--- config.mk ---
export PLATFORM = asap7
export DESIGN_NAME = seg_scan_ctrl_flat
export DESIGN_NICKNAME = d
export VERILOG_FILES = /design/src/rtl/seg_pkg.sv /design/src/rtl/seg_scan_ctrl_if.sv /design/src/rtl/seg_scan_timer.sv /design/src/rtl/seg_scan_ctrl.sv /design/src/flat_wrapper.sv
export SDC_FILE = /design/constraint.sdc
export NUM_CORES = 1
export LEC_CHECK = 0
export BUFFER_PORTS_ARGS = -buffer_cell BUFx2_ASAP7_75t_R
export CORE_MARGIN = 1.2
export CORE_UTILIZATION = 40
export CORNER = TC
export DETAILED_ROUTE_END_ITERATION = 12
export RECOVER_POWER = 25
export SLEW_MARGIN = 20
export SYNTH_ARGS = -nofsm -noshare
export SYNTH_HDL_FRONTEND = slang
export SYNTH_SLANG_ARGS = --single-unit
--- constraint.sdc ---
# times in ps, capacitances in fF
create_clock -name CLK -period 282 [get_ports CLK]
set_clock_uncertainty 10 [all_clocks]
set_input_delay 28.2 -clock CLK [delete_from_list [all_inputs] [get_ports CLK]]
set_output_delay 28.2 -clock CLK [all_outputs]
set_load 10 [all_outputs]
--- src/rtl/seg_pkg.sv ---
// Shared types and constants for the 7-segment scan controller.
// The GAP/ON encoding is fixed so checkers can bind to it directly.
package seg_pkg;

  localparam logic [3:0] BCD_BLANK = 4'hF;
  localparam int         DIGIT_W   = 4;

  typedef enum logic {
    GAP = 1'b0,
    ON  = 1'b1
  } scan_state_t;

endpackage

--- src/rtl/seg_scan_ctrl_if.sv ---
// Signal bundle between the scan controller and whatever drives and observes it.
// LOAD is a single-cycle strobe with no back-pressure: it is accepted on every clock it is high.
interface seg_scan_ctrl_if #(
  parameter int N_DIGITS = 4
) ();
  import seg_pkg::*;

  logic                        LOAD;
  logic [DIGIT_W*N_DIGITS-1:0] VALUE;
  logic                        LZ_BLANK;
  logic [DIGIT_W-1:0]          BCD_OUT;
  logic [N_DIGITS-1:0]         DIGIT_EN;
  logic                        FRAME_DONE;
  logic                        PENDING;
  scan_state_t                 STATE_DBG;

  modport master (
    output LOAD, VALUE, LZ_BLANK,
    input  BCD_OUT, DIGIT_EN, FRAME_DONE, PENDING, STATE_DBG
  );

  modport slave (
    input  LOAD, VALUE, LZ_BLANK,
    output BCD_OUT, DIGIT_EN, FRAME_DONE, PENDING, STATE_DBG
  );

endinterface

--- src/rtl/seg_scan_timer.sv ---
// Slot counter, digit index and GAP/ON state for the scan controller.
// FRAME_DONE marks the last cycle of the last digit's slot.
module seg_scan_timer
  import seg_pkg::*;
#(
  parameter int N_DIGITS     = 4,
  parameter int REFRESH_DIV  = 1000,
  parameter int BLANK_CYCLES = 2,
  parameter int CNT_W        = $clog2(REFRESH_DIV),
  parameter int IDX_W        = $clog2(N_DIGITS)
) (
  input  logic             CLK,
  input  logic             RST,
  output logic [CNT_W-1:0] o_cnt,
  output logic [IDX_W-1:0] o_idx,
  output scan_state_t      o_state,
  output logic             o_frame_done
);

  logic [CNT_W-1:0] r_cnt;
  logic [IDX_W-1:0] r_idx;
  scan_state_t      r_state;
  scan_state_t      w_state_next;
  logic             w_cnt_wrap;
  logic             w_idx_last;

  assign w_cnt_wrap = (r_cnt == CNT_W'(REFRESH_DIV - 1));
  assign w_idx_last = (r_idx == IDX_W'(N_DIGITS - 1));

  always_ff @(posedge CLK or posedge RST) begin
    if (RST) begin
      r_cnt   <= '0;
      r_idx   <= '0;
      r_state <= GAP;
    end else begin
      r_state <= w_state_next;
      if (w_cnt_wrap) begin
        r_cnt <= '0;
        r_idx <= w_idx_last ? '0 : r_idx + 1'b1;
      end else begin
        r_cnt <= r_cnt + 1'b1;
      end
    end
  end

  // The state leads the counter by one edge so it flips together with it.
  always_comb begin
    w_state_next = r_state;
    case (r_state)
      GAP:     if (r_cnt == CNT_W'(BLANK_CYCLES - 1)) w_state_next = ON;
      ON:      if (w_cnt_wrap) w_state_next = GAP;
      default: w_state_next = GAP;
    endcase
  end

  assign o_cnt        = r_cnt;
  assign o_idx        = r_idx;
  assign o_state      = r_state;
  assign o_frame_done = w_cnt_wrap && w_idx_last;

endmodule

--- src/rtl/seg_scan_ctrl.sv ---
// Multiplexed common-cathode 7-segment scan controller with a double-buffered
// display value (swapped only at frame boundaries) and optional leading-zero blanking.
module seg_scan_ctrl
  import seg_pkg::*;
#(
  parameter int N_DIGITS     = 4,
  parameter int REFRESH_DIV  = 1000,
  parameter int BLANK_CYCLES = 2
) (
  input  logic            CLK,
  input  logic            RST,
  seg_scan_ctrl_if.slave  bus
);

  localparam int CNT_W = $clog2(REFRESH_DIV);
  localparam int IDX_W = $clog2(N_DIGITS);
  localparam int VAL_W = DIGIT_W * N_DIGITS;

  logic [VAL_W-1:0]    r_active;
  logic [VAL_W-1:0]    r_shadow;
  logic                r_pending;

  logic [CNT_W-1:0]    w_cnt;
  logic [IDX_W-1:0]    w_idx;
  scan_state_t         w_state;
  logic                w_frame_done;
  logic [N_DIGITS-1:0] w_blank_mask;
  logic                w_upper_zero;
  logic [DIGIT_W-1:0]  w_digit;

  seg_scan_timer #(
    .N_DIGITS     (N_DIGITS),
    .REFRESH_DIV  (REFRESH_DIV),
    .BLANK_CYCLES (BLANK_CYCLES),
    .CNT_W        (CNT_W),
    .IDX_W        (IDX_W)
  ) u_timer (
    .CLK          (CLK),
    .RST          (RST),
    .o_cnt        (w_cnt),
    .o_idx        (w_idx),
    .o_state      (w_state),
    .o_frame_done (w_frame_done)
  );

  // A LOAD on the boundary cycle wins over the swap, deferring it a full frame.
  always_ff @(posedge CLK or posedge RST) begin
    if (RST) begin
      r_active  <= '0;
      r_shadow  <= '0;
      r_pending <= 1'b0;
    end else if (bus.LOAD) begin
      r_shadow  <= bus.VALUE;
      r_pending <= 1'b1;
    end else if (w_frame_done && r_pending) begin
      r_active  <= r_shadow;
      r_pending <= 1'b0;
    end
  end

  // Walk from the most significant digit down, tracking "everything above is zero".
  always_comb begin
    w_upper_zero = 1'b1;
    w_blank_mask = '0;
    for (int k = N_DIGITS - 1; k >= 0; k--) begin
      w_upper_zero = w_upper_zero && (r_active[k*DIGIT_W +: DIGIT_W] == '0);
      if (k != 0) w_blank_mask[k] = bus.LZ_BLANK && w_upper_zero;
    end
  end

  assign w_digit = r_active[DIGIT_W*int'(w_idx) +: DIGIT_W];

  assign bus.BCD_OUT    = w_digit;
  assign bus.DIGIT_EN   = (w_state == ON && !w_blank_mask[w_idx])
                          ? (N_DIGITS'(1) << w_idx) : '0;
  assign bus.FRAME_DONE = w_frame_done;
  assign bus.PENDING    = r_pending;
  assign bus.STATE_DBG  = w_state;

endmodule

--- src/flat_wrapper.sv ---
// flat-port wrapper written by rule: the top's interface ports become plain ports
module seg_scan_ctrl_flat import seg_pkg::*;
#(
  parameter int N_DIGITS     = 4,
  parameter int REFRESH_DIV  = 1000,
  parameter int BLANK_CYCLES = 2
)
  (CLK, RST, bus_LOAD, bus_VALUE, bus_LZ_BLANK, bus_BCD_OUT, bus_DIGIT_EN, bus_FRAME_DONE, bus_PENDING, bus_STATE_DBG);
  seg_scan_ctrl_if #(.N_DIGITS(N_DIGITS)) bus_i ();
  input  logic CLK;
  input  logic RST;
  input wire logic [$bits(bus_i.LOAD)-1:0] bus_LOAD;
  input wire logic [$bits(bus_i.VALUE)-1:0] bus_VALUE;
  input wire logic [$bits(bus_i.LZ_BLANK)-1:0] bus_LZ_BLANK;
  output wire logic [$bits(bus_i.BCD_OUT)-1:0] bus_BCD_OUT;
  output wire logic [$bits(bus_i.DIGIT_EN)-1:0] bus_DIGIT_EN;
  output wire logic [$bits(bus_i.FRAME_DONE)-1:0] bus_FRAME_DONE;
  output wire logic [$bits(bus_i.PENDING)-1:0] bus_PENDING;
  output wire logic [$bits(bus_i.STATE_DBG)-1:0] bus_STATE_DBG;
  assign bus_i.LOAD = bus_LOAD;
  assign bus_i.VALUE = bus_VALUE;
  assign bus_i.LZ_BLANK = bus_LZ_BLANK;
  assign bus_BCD_OUT = bus_i.BCD_OUT;
  assign bus_DIGIT_EN = bus_i.DIGIT_EN;
  assign bus_FRAME_DONE = bus_i.FRAME_DONE;
  assign bus_PENDING = bus_i.PENDING;
  assign bus_STATE_DBG = bus_i.STATE_DBG;
  seg_scan_ctrl #(.N_DIGITS(N_DIGITS), .REFRESH_DIV(REFRESH_DIV), .BLANK_CYCLES(BLANK_CYCLES)) u_core (.CLK(CLK), .RST(RST), .bus(bus_i));
endmodule
==> results of run 1 <==
through the flow:
step / worst slack (ps) / instances
5_1_grt: -39.9 / 401
3_5_place_dp: 3.07 / 350
2_1_floorplan: -12.9 / 256
3_3_place_gp: 6.29 / 350
6_report: -28.3 / 401
4_1_cts: -28.1 / 398
cell families after synthesis:
logic type / after synthesis
buffers and inverters: 30
XOR/XNOR: 5
other: 1
AND/OR/NAND/NOR: 61
AO/OA/AOI/OAI: 68
flip-flops: 46
registers in the layout, summed over array words and instances, names as in the netlist:
register / cells
u_core.u_timer.o_cnt: 10
u_core.r_shadow: 16
u_core.r_active: 16
u_core.u_timer.o_idx: 2
u_core.bus.PENDING: 1
u_core.u_timer.o_state: 1
final timing paths:
check                                      end  depth (start not counted)
min in group asynchronous   u_core.r_shadow[1]                          2
max                            bus_DIGIT_EN[2]                          6
min reg2reg                 u_core.r_active[0]                          1
max in group asynchronous  u_core.r_shadow[10]                          2
min                         u_core.r_shadow[3]                          4
max reg2reg                u_core.r_active[11]                          5
layout make-up:
| class | count | area [sq um] | share of cell area, % |
|---|---|---|---|
| multi-input combinational | 134 | 13.8 | 31.6 |
| tap | 66 | 1.92 | 4.39 |
| clock inverter | 3 | 0.248 | 0.566 |
| tie | 46 | 2.01 | 4.59 |
| inverter | 17 | 0.758 | 1.73 |
| clock buffer | 5 | 0.365 | 0.832 |
| sequential | 46 | 17.4 | 39.8 |
| timing repair buffer | 84 | 7.23 | 16.5 |
synthesized netlist by cell type, drive strengths merged (5+ instances only):
cell type / number
DFFASRHQN: 46
OA21: 33
NAND2: 24
AOI21: 17
INV: 17
BUF: 13
AO21: 6
OA211: 6
OR2: 6
AND4: 5
NOR2: 5
OAI21: 5
OR3: 5
OR4: 5
power breakdown:
group	switching, uW	internal (uW)	total, uW
combinational	17.6	17.2	34.8
clock	66.1	23.6	89.7
sequential	5.80	158	164
total	89.5	199	288
layer usage:
metal / GRT usage (%) / vias up
M1: - / 918
M5: 1.75 / 0
M6: 0 / 0
M7: 0 / -
M3: 10.6 / 83
M2: 13.4 / 1271
M4: 1.99 / 19
tightest hold or removal path, cell delays in order:
cell	delay [ps]
BUFx2	15
BUFx2	17
BUFx2	17
OA21x2	22
what timing repair did:
item                                   CTS  global route
setup buffers                            5             3
resized for setup                       27             3
cloned                                   1             0
setup endpoints to repair               24            23
endpoints found under the hold margin   17             0
hold buffers                            34             0
pin swaps                               13             4
==> metrics.yaml, run 1 <==
clock.fmax_mhz: 3220
layout_common_cells: "BUFx2 (61), DFFASRHQNx1 (46), TIEHIx1 (46)"
cp.arrival_ps: 272
root_buffer: "BUFx2"
crit_family: "flip-flops"
critPathSlowestCell: "DFFASRHQNx1"
synthArstFlopShare_pct: 100
finalCriticalPeriod_ps: 310
finalSetupTns_ps: -157
finalCritPeriodShare_pct: 110
initial_core_util_pct: 41.2
synth_top_area_share_pct: 52.4
grt_pass1_vias: 2140
hold_slack_ps: 6.34
tightestPinTransition_ps: 385
drive_above_1_share_pct: 44.5
outcome: "finished with violations"
synth_compound_area_share_pct: 21.9
fill_cells: 432
core_sq_um: 80.8
critPathBufInv: 3
routed-via-count: 2291
drtAntennaViolNets: 0
m2Wirelength_um: 243
synth_xor_area_share_pct: 2.41
dieWidth_um: 11.5
overflow: 0
synth_area_leaders: "DFFASRHQNx1 (52%), OA21x2 (10%), NAND2x1 (6.3%)"
syn_area_sq_um: 33.3
syn_area_per_cell_sq_um: 0.158
vdd_drop_max_v: 0.00168
critPathMaxStageDelay_ps: 77
maxSlewHeadroom_pct: -20.4
layout_commonest_cell: "BUFx2"
ys_warn_count: 1
m4WireLength_um: 37
nNetsFinal: 354
cts-buffers-inserted: 5
ios: 31
synth_comb_area_leader: "compound AO/OA/AOI/OAI gates"
finalHoldViolCount: 0
wl_per_cell_um: 1.46
final_cell_area_sq_um: 43.8
antennaDiodeCount: 0
grt_use_total_pct: 5.65
crit_path_end_kind: "output pin"
gp_congestion: 0.534
critPathLaunchType: "register"
drc: 0
r2r-start: "u_core.u_timer.o_cnt[2]"
row_count: 33
yosys_most_used_dff: "DFFASRHQNx1"
clk_latency_ps: 57
path_class: "reg2out"
pwr_density_cell_nw_per_um2: 6580
crit_fanout: 8
dieArea_sq_um: 133
cts.sinks: 46
path_common_cell: "BUFx6f"
synth_seq_cells: 46
drv_cap: 0
syn_to_final_growth_pct: 31.6
holdCritStartpoint: "bus_VALUE[3]"
synth-simple-area-share_pct: 17.0
io_buffer_count: 30
violations: "max-slew violations, negative setup slack"
hold_class: "in2reg"
grt_pass1_wl_um: 996
setup_viol: 8
place_area_sq_um: 39.2
drt_iter0_drc: 52
synthCells: 211
rrSetupSlack_ps: 1
ys_seq_area_share_pct: 52.4
p_leak_uw: 0.0385
worstPathCellList: "BUFx6f > NOR2x2 > OA21x2 > OR4x1 > INVx1 > BUFx6f"
hpwl_um: 421
finalWirelength_um: 586
top_layer_used: "M5"
yosysUniqueCellTypes: 27
grt_max_degree: 47
clk_path_buf_depth: 2
route.m3.wl_um: 285
yosys.area.top_type: "DFFASRHQNx1"
layout_setup_ws_ps: -28.3
required_ps: 244
clk_pin_slew_worst_paths_ps: 46
startpoint: "u_core.u_timer.o_idx[0]"
final_max_slew_viol_count: 47
utilization_pct: 54.2
cts_max_level: 2
power_uw: 288
rsz0062_at_grt: "true"
dieHeight_um: 11.5
synth_fa_ha_area_share_pct: 0
tritoncts: "done"
avgViaCountPerCell: 5.71
first_pass_iters: 3
Note: power is estimated with default switching activity, not from simulation.
==> run 2: changes to the inputs <==
--- a/config.mk
+++ b/config.mk
@@ -10,7 +10,6 @@
 export CORE_UTILIZATION = 40
 export CORNER = TC
 export DETAILED_ROUTE_END_ITERATION = 12
-export RECOVER_POWER = 25
 export SLEW_MARGIN = 20
 export SYNTH_ARGS = -nofsm -noshare
 export SYNTH_HDL_FRONTEND = slang
==> metrics.yaml, run 2 (synthesis gave the netlist of run 1 again) <==
outcome: "finished with violations"
violations: "negative setup slack"
pwr_density_cell_nw_per_um2: 6570
gp_congestion: 0.534
drive_above_1_share_pct: 44.8
grt_max_degree: 47
maxSlewHeadroom_pct: 37.8
ios: 31
cp.arrival_ps: 272
critPathMaxStageDelay_ps: 77
core_sq_um: 80.8
ff2ff_path_depth: 5
setup_viol: 8
required_ps: 244
nNetsFinal: 354
routed-via-count: 2291
drc: 0
antennaDiodeCount: 0
r2r-start: "u_core.u_timer.o_cnt[2]"
final_max_slew_viol_count: 0
tightestPinTransition_ps: 199
first_pass_iters: 3
io_buffer_count: 30
root_buffer: "BUFx2"
worstPathCellList: "BUFx6f > NOR2x2 > OA21x2 > OR4x1 > INVx1 > BUFx6f"
p_leak_uw: 0.0385
crit_fanout: 8
overflow: 0
cts-buffers-inserted: 5
cts.sinks: 46
dp.cells: 350
tritoncts: "done"
hold_class: "in2async"
hpwl_um: 421
syn_to_final_growth_pct: 31.6
dieHeight_um: 11.5
grt_pass1_vias: 2140
layout_commonest_cell: "BUFx2"
cts_max_level: 2
path_common_cell: "BUFx6f"
clk_latency_ps: 57
initial_core_util_pct: 41.2
dieArea_sq_um: 133
clock.fmax_mhz: 3220
critPathLaunchType: "register"
finalCritPeriodShare_pct: 110
rsz0062_at_grt: "true"
dieWidth_um: 11.5
instances_no_fill: 401
path_class: "reg2out"
dp_slack_ps: 3.07
power_uw: 288
avgViaCountPerCell: 5.71
critPathSlowestCell: "DFFASRHQNx1"
grt_pass1_wl_um: 996
finalCriticalPeriod_ps: 310
finalWirelength_um: 586
finalHoldViolCount: 0
rrSetupSlack_ps: 1
utilization_pct: 54.2
layout_common_cells: "BUFx2 (61), DFFASRHQNx1 (46), TIEHIx1 (46)"
wl_per_cell_um: 1.46
drv_cap: 0
layout_setup_ws_ps: -28.3
drtAntennaViolNets: 0
grt_use_total_pct: 5.65
drt_iter0_drc: 52
vdd_drop_max_v: 0.00167
r2r-end: "u_core.r_active[11]"
row_count: 33
clk_pin_slew_worst_paths_ps: 43
crit_path_end_kind: "output pin"
clk_path_buf_depth: 2
-- run 2: changes by cell type in the layout (fill, tap and decap cells not counted) --
cell   change
INVx1      -1
INVx2      +1
-- run 2: critical path, delay by kind of cell (launching register included) --
kind            cells  cell delay, ps
simple gates        2              44
compound gates      1              26
buf+inv             3              66
flops               1              77
-- run 2: area by class of cell --
class	instances	area (sq um)
Tap cell	66	1.92
Timing Repair Buffer	84	7.23
Inverter	17	0.773
Fill cell	432	37.0
Tie cell	46	2.01
Sequential cell	46	17.4
Clock inverter	3	0.248
Multi-Input combinational cell	134	13.8
Clock buffer	5	0.365
-- run 2: where the power goes --
part           internal [uW]  switching [uW]
Sequential               158            5.80
Clock                   23.6            66.1
Combinational           17.2            17.6
-- run 2: stage by stage --
| stage | area (sq um) | TNS [ps] | hold slack (ps) |
|---|---|---|---|
| after floorplan | 35.4 | -119 | 23.6 |
| after global routing | 43.8 | -297 | 1.79 |
| after global placement | 39.2 | 0 | 45.0 |
| after CTS | 43.4 | -159 | 3.57 |
| after detailed placement | 39.2 | 0 | 44.3 |
| final | 43.8 | -157 | 2.48 |
-- run 2: worst max path at each step --
stage | startpoint | end | slack (ps) | cells past startpoint
6_report | u_core.u_timer.o_idx[0] | bus_DIGIT_EN[2] | -28 | 6
5_1_grt | u_core.u_timer.o_idx[0] | bus_DIGIT_EN[2] | -40 | 6
4_1_cts | u_core.u_timer.o_idx[0] | bus_DIGIT_EN[2] | -28 | 6
3_5_place_dp | u_core.u_timer.o_cnt[2] | u_core.r_active[10] | 3 | 5
3_3_place_gp | u_core.u_timer.o_cnt[2] | u_core.r_active[7] | 6 | 5
2_1_floorplan | u_core.u_timer.o_cnt[0] | u_core.r_active[0] | -13 | 6
-- run 2: repair_timing --
action	in CTS	in global routing
cloned	1	0
setup buffers	5	3
hold endpoints to repair	17	0
hold buffers	34	0
resized for setup	27	3
pin swaps	13	4
setup endpoints to repair	24	23
-- run 2: per-layer routing --
layer,up-vias,track usage (%),wire [um]
M1,918,-,-
M2,1271,13.4,243
M3,83,10.6,285
M4,19,1.99,37
M5,0,1.75,19
M6,0,0,0
M7,-,0,0
